===== src/rtl/reg_window_spill.sv =====
// Purpose: spill a register window to memory, or fill it back from memory, one register at a time.
// Latency: at least 2 cycles per register (read/write + memory handshake) plus one DONE cycle; outputs are registered.
// Backpressure: cmd_ready is high only when idle; mem_req/mem_addr are held stable until mem_ack is sampled.
module reg_window_spill #(
  parameter int NREG = 4,
  parameter int DW   = 16
) (
  input  logic          clk,
  input  logic          rst,
  input  logic          cmd_valid,
  output logic          cmd_ready,
  input  logic          cmd_op,
  input  logic [1:0]    cmd_wind,
  input  logic [DW-1:0] cmd_base,
  output logic [1:0]    rf_wind,
  output logic [1:0]    rf_rr,
  input  logic [DW-1:0] rf_rdata,
  output logic [1:0]    rf_wr,
  output logic [DW-1:0] rf_wdata,
  output logic          rf_write,
  output logic          mem_req,
  output logic          mem_we,
  output logic [DW-1:0] mem_addr,
  output logic [DW-1:0] mem_wdata,
  input  logic          mem_ack,
  input  logic [DW-1:0] mem_rdata,
  output logic          busy,
  output logic          done
);

  typedef enum logic [2:0] {
    IDLE      = 3'd0,
    SPILL_RD  = 3'd1,
    SPILL_REQ = 3'd2,
    FILL_REQ  = 3'd3,
    FILL_WR   = 3'd4,
    DONE      = 3'd5
  } state_t;

  // Index of the final register in the window; the index itself is always 2 bits.
  localparam logic [1:0] LAST_IDX = 2'(NREG - 1);

  // Control state
  state_t        state_q, state_d;
  logic [1:0]    idx_q, idx_d;
  logic [1:0]    wind_q, wind_d;
  logic [DW-1:0] base_q, base_d;

  // Data captured mid-transfer, also driven straight out
  logic [DW-1:0] mem_wdata_q, mem_wdata_d;
  logic [DW-1:0] rf_wdata_q, rf_wdata_d;

  // Registered outputs, computed from the next state so they line up with it
  logic          cmd_ready_q, cmd_ready_d;
  logic          busy_q, busy_d;
  logic          done_q, done_d;
  logic          mem_req_q, mem_req_d;
  logic          mem_we_q, mem_we_d;
  logic [DW-1:0] mem_addr_q, mem_addr_d;
  logic          rf_write_q, rf_write_d;
  logic [1:0]    rf_wr_q, rf_wr_d;
  logic [1:0]    rf_rr_q, rf_rr_d;
  logic [1:0]    rf_wind_q, rf_wind_d;

  // Next-state, index and data-capture logic for the transfer sequencer.
  always_comb begin
    state_d     = state_q;
    idx_d       = idx_q;
    wind_d      = wind_q;
    base_d      = base_q;
    mem_wdata_d = mem_wdata_q;
    rf_wdata_d  = rf_wdata_q;
    case (state_q)
      IDLE: begin
        // cmd_ready_q is only high in IDLE, and stays low for the first cycle out of reset.
        if (cmd_valid && cmd_ready_q) begin
          wind_d  = cmd_wind;
          base_d  = cmd_base;
          idx_d   = 2'd0;
          state_d = cmd_op ? FILL_REQ : SPILL_RD;
        end
      end
      SPILL_RD: begin
        // rf_rr already points at idx, so the register file data is valid now.
        mem_wdata_d = rf_rdata;
        state_d     = SPILL_REQ;
      end
      SPILL_REQ: begin
        if (mem_ack) begin
          if (idx_q == LAST_IDX) begin
            state_d = DONE;
          end else begin
            idx_d   = idx_q + 2'd1;
            state_d = SPILL_RD;
          end
        end
      end
      FILL_REQ: begin
        if (mem_ack) begin
          rf_wdata_d = mem_rdata;
          state_d    = FILL_WR;
        end
      end
      FILL_WR: begin
        if (idx_q == LAST_IDX) begin
          state_d = DONE;
        end else begin
          idx_d   = idx_q + 2'd1;
          state_d = FILL_REQ;
        end
      end
      DONE: begin
        state_d = IDLE;
      end
      default: begin
        state_d = IDLE;
      end
    endcase
  end

  // Decode the outputs for the upcoming state so they can be registered with it.
  always_comb begin
    cmd_ready_d = (state_d == IDLE);
    busy_d      = (state_d != IDLE);
    done_d      = (state_d == DONE);
    mem_req_d   = (state_d == SPILL_REQ) || (state_d == FILL_REQ);
    mem_we_d    = (state_d == SPILL_REQ);
    mem_addr_d  = '0;
    if (mem_req_d) begin
      // Plain DW-bit add, so the address wraps modulo 2^DW.
      mem_addr_d = base_d + {{(DW-2){1'b0}}, idx_d};
    end
    rf_write_d  = (state_d == FILL_WR);
    rf_wr_d     = (state_d == FILL_WR) ? idx_d : 2'd0;
    rf_rr_d     = (state_d == SPILL_RD) ? idx_d : 2'd0;
    rf_wind_d   = busy_d ? wind_d : 2'd0;
  end

  // All state and outputs; a synchronous reset aborts any transfer on the spot.
  always_ff @(posedge clk) begin
    if (rst) begin
      state_q     <= IDLE;
      idx_q       <= 2'd0;
      wind_q      <= 2'd0;
      base_q      <= '0;
      mem_wdata_q <= '0;
      rf_wdata_q  <= '0;
      cmd_ready_q <= 1'b0;
      busy_q      <= 1'b0;
      done_q      <= 1'b0;
      mem_req_q   <= 1'b0;
      mem_we_q    <= 1'b0;
      mem_addr_q  <= '0;
      rf_write_q  <= 1'b0;
      rf_wr_q     <= 2'd0;
      rf_rr_q     <= 2'd0;
      rf_wind_q   <= 2'd0;
    end else begin
      state_q     <= state_d;
      idx_q       <= idx_d;
      wind_q      <= wind_d;
      base_q      <= base_d;
      mem_wdata_q <= mem_wdata_d;
      rf_wdata_q  <= rf_wdata_d;
      cmd_ready_q <= cmd_ready_d;
      busy_q      <= busy_d;
      done_q      <= done_d;
      mem_req_q   <= mem_req_d;
      mem_we_q    <= mem_we_d;
      mem_addr_q  <= mem_addr_d;
      rf_write_q  <= rf_write_d;
      rf_wr_q     <= rf_wr_d;
      rf_rr_q     <= rf_rr_d;
      rf_wind_q   <= rf_wind_d;
    end
  end

  assign cmd_ready = cmd_ready_q;
  assign busy      = busy_q;
  assign done      = done_q;
  assign mem_req   = mem_req_q;
  assign mem_we    = mem_we_q;
  assign mem_addr  = mem_addr_q;
  assign mem_wdata = mem_wdata_q;
  assign rf_write  = rf_write_q;
  assign rf_wr     = rf_wr_q;
  assign rf_wdata  = rf_wdata_q;
  assign rf_rr     = rf_rr_q;
  assign rf_wind   = rf_wind_q;

endmodule


===== config.mk =====
export PLATFORM = asap7
export DESIGN_NAME = reg_window_spill
export DESIGN_NICKNAME = d
export VERILOG_FILES = /design/src/rtl/reg_window_spill.sv
export SDC_FILE = /design/constraint.sdc
export NUM_CORES = 1
export LEC_CHECK = 0
export BUFFER_PORTS_ARGS = -buffer_cell BUFx2_ASAP7_75t_R
export CAP_MARGIN = 20
export CORE_UTILIZATION = 29
export CORNER = BC
export CTS_BUF_LIST = BUFx8_ASAP7_75t_R BUFx16f_ASAP7_75t_R
export CTS_CLUSTER_SIZE = 8
export DETAILED_ROUTE_END_ITERATION = 10
export GPL_ROUTABILITY_DRIVEN = 1
export SETUP_SLACK_MARGIN = 2.0
export SYNTH_ARGS = -nofsm -noshare
export SYNTH_HDL_FRONTEND = slang
export SYNTH_SLANG_ARGS = --single-unit

===== constraint.sdc =====
# times in ps, capacitances in fF
create_clock -name clk -period 595 [get_ports clk]
set_input_delay 119 -clock clk [delete_from_list [all_inputs] [get_ports clk]]
set_output_delay 119 -clock clk [all_outputs]
set_load 2 [all_outputs]

**After elaboration in Yosys (flattened, before gate mapping)**

Index checks and enable logic that the tools add are counted.
W data, S select, Z words.

- Output and inout bits: 60
- Logic and storage cells: 57
- Flip-flop bits (word level): 83

- Bitwise logic cells: 4
- Equality and inequality tests: 10
- Add/subtract/negate cells: 2
- Reductions and logical operators: 10
- Mux-type cells: 15

Operator list:

| operator | number |
|---|---|
| $mux W16 | 2 |
| $add A16 B2 Y16 | 1 |
| $mux W3 | 5 |
| $pmux W3 S5 | 1 |
| $eq A3 B2 Y1 const B | 4 |
| $mux W2 | 6 |
| $eq A3 B3 Y1 const B | 3 |
| $reduce_or A2 Y1 | 4 |
| $eq A3 B1 Y1 const B | 2 |
| $logic_not A3 Y1 | 2 |
| $pmux W2 S3 | 1 |
| $not A1 Y1 | 4 |
| $reduce_bool A3 Y1 | 1 |
| $add A2 B1 Y2 const B | 1 |
| $eq A2 B2 Y1 const B | 1 |
| $reduce_and A2 Y1 | 1 |
| $logic_and A1 B1 Y1 | 1 |
| $logic_or A1 B1 Y1 | 1 |

**Logic depth before layout (Yosys ltp)**

Gate-level depths: netlist (run 1).

- Depth in word-level cells: 8
- Mapped depth: 16
- Depth with buffers taken out: 12

**Worst setup path before layout (run 1)**

OpenSTA, ideal clock, no wires.

- Path kind: input port to flip-flop
- Start point: input cmd_valid
- End point: register mem_addr_q[14], in the netlist mem_addr[14]
- Stages on the path: 15
- Path buffers: 3
- Path slack: 170.8 ps
- Data required time: 579.8 ps
- Data arrival time: 409.0 ps
- Setup time: 15.2 ps
- Path through: AND4x1 BUFx6f NAND2x1 BUFx2 NOR2x1 AO21x1 NOR2x1 FAx1 INVx1 AND5x1 AO21x2 AND4x1 BUFx6f AO221x1 AND3x2

- Longest elaborated chain between the ends: 7
- Elaborated cells on any way between the ends: 13
- Classes of those cells: add/sub (1); eq/ne (2); mux (6); bitwise (1); reduce/logical (3)

RTL lines:

| item | RTL line | RTL |
|---|---|---|
| from (decl) | 10 | `input logic cmd_valid,` |
| $logic_and A1 B1 Y1 * | 76 | `if (cmd_valid && cmd_ready_q) begin` |
| parallel branches: the longest is 6 deep, another holds $add A16 B2 Y16 | -- |  |
| to (signal assigned) | 170 | `mem_addr_q <= mem_addr_d;` |
| to (decl) | 59 | `logic [DW-1:0] mem_addr_q, mem_addr_d;` |

Every way passes the cells marked *.
A chain may end at the register's enable or synchronous reset.

**Worst setup path in the final report (run 1)**

Ends and elaborated chain as after synthesis.

==> qor.csv, run 1 <==
metric,value,unit
status,completed,
WP depth,13,
routed length per instance,1.78,µm
hold path startpoint,base_q[15],
Starting DRT DRC Count,58,
row cnt,49,
"commonest non-fill, non-tap cell in the layout",BUFx2,
slew of the pin with the lowest slew margin,206,ps
switching share of power,26.7,%
critical path type,in2reg,
"most used cell, CP",AND4x1,
gpl congestion,0.556,
setup TNS,0,ps
Post-CTS Hold Buffers,0,
max frequency,2410,MHz
fin. max-slew vios,0,
crit end category,flip-flop,
Worst Hold Class,reg2reg,
"FF+latch count, synth",82,
CP max-delay cell,AND4x1,
Cells after Synth,404,
leakage power,39.2,nW
Hold EP,base_q[15],
nets@finish,559,
top-area cell type share of the netlist area,45.7,%
DRT antenna net count,0,
Clock Tree Buf Depth,2,
Via density,6.00,
die area,238,µm²
port buffer count,114,
Area growth syn-to-layout,21.6,%
Reg2Reg Setup Slack,197,ps
DRC violations left,0,
Vias,3632,
die width,15.4,µm
Post-CTS Resized,0,
total global routing overflow,0,
core area,177,µm²
final wirelength,1.08,mm
"Avg Cell Area, Syn",0.130,µm²
Worst R2R End,mem_addr[14],
IO Count,115,
worst skew pair latency,41,ps
share of cells above drive strength 1,42.6,%
router iterations before antenna repair,4,
H-tree levels,3,
"Seq/Total Area, Yosys",45.7,%
cts bufs inserted,9,
total setup buffers inserted after CTS,0,
Logic pwr share,19.3,%
largest net degree at the start of global routing,46,
DIE HEIGHT,15.4,µm
FF-to-FF path depth,12,
Global Route Usage Sum,5.57,%
mapped cell area,52.3,µm²
RSZ-0062 raised after global routing,no,
Crit path required time,627,ps
post-layout util,35.9,%
Final Hold Vio Count,0,
final period utilization,69.8,%
CP peak stage delay,43,ps
TritonCTS clock tree,built,
hold depth,2,
synth warn,1,
ANT cells,0,
register share of total power,46.5,%
"Reg clk slew, reported paths",13,ps
peak supply drop,2.09,mV
post-synthesis net count,460,
final setup fails,0,
Reg-to-Reg Start,state_q[1],
CTS root buf,BUFx8,
first-pass GRT wire length,1.70,mm
starting density of the core,29.5,%
crit path cell chain,BUFx2 > AND4x1 > AND2x4 > OA21x2 > AO21x1 > NOR2x1 > FAx1 > INVx1 > AND5x1 > AO21x2 > AND4x1 > AO221x1 > AND3x2,
most frequent cells in the layout,"BUFx2, DFFHQNx1, INVx1",
total power per unit cell area,8190,nW/µm²
Max Cap Viol,0,
CP max FO,19,
dpl hpwl,810,µm
post-route minimum period,415,ps
Clock Sinks,82,
clock power share,34.2,%
Yosys top cell by area,DFFHQNx1,
"Largest delay share family, worst path",simple AND/OR/NAND/NOR gates,
Clock Skew,2.39,ps
internal power,382,µW
buffers plus inverters on the worst setup path,2,
Slew Limit Headroom,35.6,%
synth top area cells,"DFFHQNx1, OA211x2, NAND2x1, INVx1, NOR2x1",
crit path DAT,447,ps
Psw,139,µW
Netlist cell types,37,
startpoint class of the critical path,input port,
vias in the first global route,3633,
-- cells by family after synthesis --
family / count (synthesis) / synth area share (%)
AOI/OAI and AO/OA: 87 / 18.3
xor gates and xnor gates: 9 / 2.76
adders and majority gates: 1 / 0.390
buffers and inverters: 98 / 10.6
DFF: 82 / 45.7
and+or+nand+nor: 127 / 22.2
-- registers in the layout (all words and copies together), names as in the netlist --
signal     cells
rf_write       1
done           1
mem_addr      16
mem_wdata     16
busy           1
state_q        3
base_q        16
rf_rr          2
rf_wind        2
mem_we         1
idx_q          2
rf_wr          2
rf_wdata      16
cmd_ready      1
wind_q         2
-- synth_stat cells (all sizes together) --
| library cell | n |
|---|---|
| AND3 | 14 |
| OAI21 | 2 |
| OR5 | 2 |
| AND5 | 2 |
| XNOR2 | 5 |
| DFFHQN | 82 |
| OA21 | 9 |
| OA211 | 38 |
| AO21 | 24 |
| AOI21 | 9 |
| AOI211 | 1 |
| AO221 | 1 |
| NOR3 | 2 |
| OR3 | 4 |
| XOR2 | 4 |
| OR2 | 6 |
| INV | 71 |
| BUF | 27 |
| FA | 1 |
| NAND2 | 40 |
| NOR2 | 32 |
| AOI22 | 1 |
| AND4 | 7 |
| OA22 | 1 |
| AND2 | 17 |
| AOI221 | 1 |
| OR4 | 1 |
-- power groups by stage --
| stage | sequential, mW | combinational [mW] | clock (mW) |
|---|---|---|---|
| floorplan | 0.247 | 0.0834 | 0 |
| global placement | 0.249 | 0.100 | 0 |
| detailed placement | 0.249 | 0.101 | 0 |
| CTS | 0.243 | 0.101 | 0.181 |
| global route | 0.243 | 0.106 | 0.187 |
| finish | 0.243 | 0.100 | 0.178 |
-- per-layer routing --
layer / vias up / GRT usage, % / wire, µm
M5: 0 / 3.68 / 93
M3: 195 / 10.5 / 497
M1: 1492 / - / -
M6: 0 / 0 / 0
M2: 1858 / 11.1 / 404
M4: 87 / 2.23 / 80
M7: - / 0 / 0
-- worst register-to-register path, stage by stage (launching register included) --
cell	delay [ps]
DFFHQNx1	62
AND4x1	43
AND2x4	35
OA21x2	21
AO21x1	22
NOR2x1	13
FAx1	26
INVx1	22
AND5x1	31
AO21x2	25
AND4x1	44
AO221x1	27
AND3x2	20
-- through the flow --
stage	hold WS, ps	cell area, µm²	setup slack, ps	instances	power [mW]
after global routing	52.1	63.6	173	605	0.536
after CTS	49.2	63.6	183	605	0.525
after detailed placement	48.5	61.1	134	590	0.350
after global placement	48.2	61.1	138	590	0.349
after floorplan	46.3	52.3	171	404	0.330
final	48.9	63.6	180	605	0.521
-- area by class of cell --
type                       count  area [µm²]
clock buffer                  11        2.22
clock inverter                 4       0.262
fill                         868         114
inverter                      71        3.13
multi-input combinational    224        22.8
sequential                    82        23.9
tap                           98        2.86
timing repair buffer         115        8.40
-- worst max path at each step --
stage,start,endpoint,slack (ps)
6_report,cmd_valid,mem_addr[14],180
5_1_grt,cmd_valid,mem_addr[14],173
4_1_cts,cmd_valid,mem_addr[14],183
2_1_floorplan,cmd_valid,mem_addr[14],171
3_3_place_gp,cmd_valid,mem_addr[14],138
3_5_place_dp,cmd_valid,mem_addr[14],134
Power figures use the tool's default switching activity.
==> inputs of run 2 (changes only) <==
==> constraint.sdc (replaced) <==
# times in ps, capacitances in fF
create_clock -name clk -period 350 [get_ports clk]
set_input_delay 70 -clock clk [delete_from_list [all_inputs] [get_ports clk]]
set_output_delay 70 -clock clk [all_outputs]
set_load 2 [all_outputs]
==> run 2 against run 1 <==
Net effect: register-to-register slack worse by 180 ps; global-route usage about the same; count of clock-buffer cells in the layout unchanged; cell area increased by 2.8%; combinational power up 80%; largest power group unchanged.
==> qor.csv, run 2 (synthesized netlist as in run 1, its figures left out) <==
metric,value,unit,change
WHS,47.8,ps,-1.08 ps
Final Worst Setup Slack,19.2,ps,-160 ps
Vias,3639,,+0.19%
worst skew pair latency,41,ps,about the same
cts bufs inserted,9,,unchanged
DRC violations left,0,,unchanged
leakage power,41.4,nW,+5.6%
Reg area,23.9,µm²,unchanged
Area growth syn-to-layout,25.0,%,
Reg2Reg Setup Slack,19,ps,-178 ps
max frequency,3020,MHz,
power after layout,881,µW,+69%
TritonCTS clock tree,built,,
Slew Limit Headroom,75.1,%,+39 points
RSZ-0062 raised after global routing,no,,
hold depth,2,,unchanged
crit path DAT,364,ps,-83 ps
core area,177,µm²,unchanged
hold path startpoint,rf_rdata[5],,
"Reg clk slew, reported paths",14,ps,about the same
area of the multi-input gates,22.9,µm²,+0.38%
most frequent cells in the layout,"BUFx2, DFFHQNx1, INVx1",,
post-place instance area,63.0,µm²,+3.1%
Global Route Usage Sum,5.56,%,-0.012 points
first-pass GRT wire length,1.70,mm,+0.18%
Clock Sinks,82,,unchanged
routed length per instance,1.70,µm,-4.4%
H-tree levels,3,,unchanged
Clock Skew,2.23,ps,-0.162 ps
die area,238,µm²,unchanged
Worst R2R End,mem_addr[14],,
Crit path required time,384,ps,-243 ps
post-route minimum period,331,ps,
Final Hold Vio Count,0,,unchanged
Starting DRT DRC Count,73,,+26%
router iterations before antenna repair,4,,unchanged
total global routing overflow,0,,unchanged
peak supply drop,3.18,mV,+52%
ANT cells,0,,unchanged
critical path type,reg2reg,,
port buffer count,114,,unchanged
row cnt,49,,unchanged
fin. max-slew vios,0,,unchanged
post-layout util,36.9,%,+1.0 points
total setup buffers inserted after CTS,0,,unchanged
Post-Place Setup Slack,-4.17,ps,-138 ps
FF-to-FF path depth,12,,unchanged
Post-CTS Resized,0,,unchanged
vias in the first global route,3701,,+1.9%
DRT antenna net count,0,,unchanged
Post-CTS Hold Buffers,0,,unchanged
Hold EP,mem_wdata[5],,
Final Instance Area,65.4,µm²,+2.8%
final period utilization,94.5,%,
Reg-to-Reg Start,state_q[1],,
die width,15.4,µm,unchanged
Fill cells,836,,-3.7%
share of cells above drive strength 1,45.5,%,+2.9 points
Clock Tree Buf Depth,2,,unchanged
total power per unit cell area,13500,nW/µm²,+64%
slew of the pin with the lowest slew margin,79.7,ps,-126 ps
DIE HEIGHT,15.4,µm,unchanged
dpl hpwl,829,µm,+2.3%
Max Cap Viol,0,,unchanged
largest net degree at the start of global routing,36,,-22%
Via density,5.82,,-3.0%
IO Count,115,,unchanged
starting density of the core,29.5,%,unchanged
final setup fails,0,,unchanged
status,completed,,
CTS root buf,BUFx8,,
CP max FO,8,,-11
startpoint class of the critical path,flip-flop,,
Worst Hold Class,in2reg,,
nets@finish,579,,+3.6%
"commonest non-fill, non-tap cell in the layout",BUFx2,,
final wirelength,1.06,mm,-1.2%
crit end category,flip-flop,,
gpl congestion,0.559,,+0.58%
[run 2: changes by cell type in the layout (fill, tap and decap cells not counted), sizes merged]
cell  delta
BUF     +20
[run 2: worst max-delay path: stages (launching register included)]
cell and delay [ps]:
DFFHQNx1 56, AND4x1 30, AND2x4 19, OA21x2 16
AO21x1 19, NOR2x1 13, FAx1 20, OR5x1 38
AOI21x1 10, AO21x2 21, AND4x1 33, AO221x1 23
AND3x2 20
[run 2: worst max path at each step]
| stage | from | endpoint | depth (start not counted) |
|---|---|---|---|
| floorplan | cmd_valid | mem_addr[14] | 14 |
| global placement | cmd_valid | mem_addr[14] | 14 |
| detailed placement | mem_ack | mem_addr[14] | 13 |
| CTS | state_q[1] | mem_addr[14] | 12 |
| global route | state_q[1] | mem_addr[14] | 12 |
| finish | state_q[1] | mem_addr[14] | 12 |
[run 2: layer usage]
layer	global-route usage (%)	part of all wire (%)	routed length, µm	vias up
M6	0	0	0	0
M7	0	0	0	-
M3	10.7	47	501	187
M1	-	-	-	1532
M5	3.47	8.0	85	0
M2	11.0	37	390	1832
M4	2.28	7.9	84	88
[run 2: cell type report]
cell class / count / share of cell area [%]
Inverter: 71 / 4.79
Timing Repair Buffer: 135 / 15.6
Clock buffer: 11 / 3.17
Sequential cell: 82 / 36.6
Multi-Input combinational cell: 224 / 35.1
Clock inverter: 4 / 0.446
Tap cell: 98 / 4.37
[run 2: power breakdown]
part	switching [mW]	internal [mW]
Clock	0.129	0.160
Sequential	0.0165	0.395
Combinational	0.0915	0.0886
[run 2: per-stage QoR]
stage | instances | setup TNS [ps]
3_3_place_gp | 610 | -0.178
4_1_cts | 625 | 0
5_1_grt | 625 | 0
3_5_place_dp | 610 | -4.17
6_report | 625 | 0
2_1_floorplan | 404 | -10.9
==> inputs of run 3 (changes only) <==
--- a/config.mk
+++ b/config.mk
@@ -7,12 +7,14 @@
 export LEC_CHECK = 0
 export BUFFER_PORTS_ARGS = -buffer_cell BUFx2_ASAP7_75t_R
 export CAP_MARGIN = 20
+export CORE_MARGIN = 1
 export CORE_UTILIZATION = 29
 export CORNER = BC
 export CTS_BUF_LIST = BUFx8_ASAP7_75t_R BUFx16f_ASAP7_75t_R
 export CTS_CLUSTER_SIZE = 8
 export DETAILED_ROUTE_END_ITERATION = 10
 export GPL_ROUTABILITY_DRIVEN = 1
+export GPL_TIMING_DRIVEN = 0
 export SETUP_SLACK_MARGIN = 2.0
 export SYNTH_ARGS = -nofsm -noshare
 export SYNTH_HDL_FRONTEND = slang
==> constraint.sdc (replaced) <==
# times in ps, capacitances in fF
create_clock -name clk -period 290 [get_ports clk]
set_input_delay 58 -clock clk [delete_from_list [all_inputs] [get_ports clk]]
set_output_delay 58 -clock clk [all_outputs]
set_load 2 [all_outputs]
==> run 3 against run 2 <==
Net effect: the run now ends with setup timing unresolved; final cell count up 5.0%; largest cell class unchanged; die area unchanged; critical path depth up 2; register-to-register slack worse by 47 ps; global-route usage up 0.62 points; cell area up 4.8%; clock power up 3%; count of clock-buffer cells in the layout down 2; hold slack worse by 13 ps.
==> qor.csv, run 3 (synthesized netlist as in run 1, its figures left out) <==
metric,value,unit,change
status,finished with violations,,
failing checks,setup timing,,
peak supply drop,2.96,mV,-6.8%
gpl congestion,0.556,,-0.55%
Vias,3888,,+6.8%
startpoint class of the critical path,flip-flop,,
Worst Hold Class,in2reg,,
"Reg clk slew, reported paths",13,ps,about the same
Via density,5.93,,+1.8%
final cell count without fillers,656,,+5.0%
IO Count,115,,unchanged
ANT cells,0,,unchanged
die width,15.4,µm,unchanged
TritonCTS clock tree,built,,
die area,238,µm²,unchanged
routed length per instance,1.81,µm,+6.6%
Clock Tree Buf Depth,2,,unchanged
RSZ-0062 raised after global routing,yes,,
Max Cap Viol,0,,unchanged
core area,177,µm²,unchanged
Slew Limit Headroom,84.8,%,+9.7 points
largest net degree at the start of global routing,13,,-64%
CTS root buf,BUFx8,,
leakage power,45.5,nW,+10%
cts bufs inserted,9,,unchanged
crit path DAT,352,ps,-13 ps
H-tree levels,3,,unchanged
fin. max-slew vios,0,,unchanged
Clock Sinks,82,,unchanged
CP max FO,4,,-4
router iterations before antenna repair,5,,+1
post-layout util,38.7,%,+1.8 points
Clock Skew,2.27,ps,+0.0396 ps
Crit path required time,324,ps,-60 ps
max frequency,3150,MHz,+4.1%
final setup fails,10,,+10
port buffer count,113,,-0.88%
row cnt,49,,unchanged
DIE HEIGHT,15.4,µm,unchanged
vias in the first global route,3968,,+7.2%
nets@finish,611,,+5.5%
starting density of the core,29.5,%,unchanged
total power per unit cell area,15200,nW/µm²,+13%
worst skew pair latency,41,ps,about the same
Starting DRT DRC Count,118,,+62%
final period utilization,110,%,+15 points
dpl hpwl,886,µm,+6.9%
crit end category,flip-flop,,
DRT antenna net count,0,,unchanged
Final Worst Setup Slack,-27.9,ps,-47.1 ps
DRC violations left,0,,unchanged
share of cells above drive strength 1,50.0,%,+4.5 points
placed cells,615,,+0.82%
total global routing overflow,0,,unchanged
Post-Place Setup Slack,-90.7,ps,-86.5 ps
critical path type,reg2reg,,
"commonest non-fill, non-tap cell in the layout",BUFx2,,
most frequent cells in the layout,"BUFx2, DFFHQNx1, INVx1",,
Area growth syn-to-layout,31.0,%,
post-route minimum period,318,ps,-12.9 ps
Post-CTS Hold Buffers,0,,unchanged
Final Hold Vio Count,0,,unchanged
final wirelength,1.19,mm,+12%
first-pass GRT wire length,1.88,mm,+10%
Global Route Usage Sum,6.18,%,+0.62 points
slew of the pin with the lowest slew margin,48.6,ps,-31.0 ps
run 3: cell count changes in the layout (fill, tap and decap cells not counted), moves of 2 or more:
cell,previous run,this run
BUFx2,114,130
BUFx3,20,26
BUFx6f,1,10
INVx2,0,4
INVx3,3,1
NOR2x1,32,29
NOR2x2,0,3
run 3: worst max-delay path, cell delays in order, from the launching register on:
cell      delay, ps
DFFHQNx2         50
AND4x1           18
BUFx6f           15
AND2x4           16
OA21x2           17
AO21x2           21
NOR2x2            9
FAx1             20
OR5x1            37
AOI21x1          10
AO21x2           18
BUFx6f           15
AND4x2           26
XNOR2x2          21
AND2x2           14
run 3: final cells by class:
class / instances / area [µm²]
clock buffer: 9 / 1.57
tap: 98 / 2.86
sequential: 82 / 23.9
buffer: 26 / 2.55
inverter: 71 / 3.16
timing repair buffer: 141 / 10.9
clock inverter: 5 / 0.306
multi-input combinational: 224 / 23.3
fill: 845 / 109
run 3: power by group:
| group | internal (mW) | switching (mW) |
|---|---|---|
| logic | 0.127 | 0.123 |
| clock network | 0.147 | 0.151 |
| registers | 0.476 | 0.0186 |
run 3: worst paths after layout:
kind | startpoint | end | slack (ps) | depth (start not counted)
max reg2reg | state_q[2] | mem_addr[10] | -28 | 14
min reg2reg | base_q[15] | base_q[15] | 49 | 2
min | rst | done | 35 | 2
max | state_q[2] | mem_addr[10] | -28 | 14
run 3: layer usage:
metal | GRT usage [%] | wire, µm | up-vias
M1 | - | - | 1595
M2 | 12.9 | 457 | 1978
M3 | 11.6 | 536 | 231
M4 | 2.36 | 100 | 84
M5 | 3.58 | 93 | 0
M6 | 0 | 0 | 0
M7 | 0 | 0 | -
run 3: through the flow:
step	power [mW]	hold slack (ps)	instance area, µm²	setup TNS, ps
after floorplan	0.683	46.2	52.7	-354
after global placement	0.738	47.4	63.8	-742
after detailed placement	0.740	47.5	63.8	-751
after CTS	1.05	33.5	68.5	-169
after global routing	1.08	33.1	68.6	-262
final	1.04	34.7	68.6	-192
run 3: what timing repair did:
item | 4_1_cts | 5_1_grt
pin swaps | 9 | 4
endpoints found under the hold margin | 0 | 0
setup endpoints to repair | 12 | 12
resized for setup | 12 | 2
setup buffers | 26 | 3
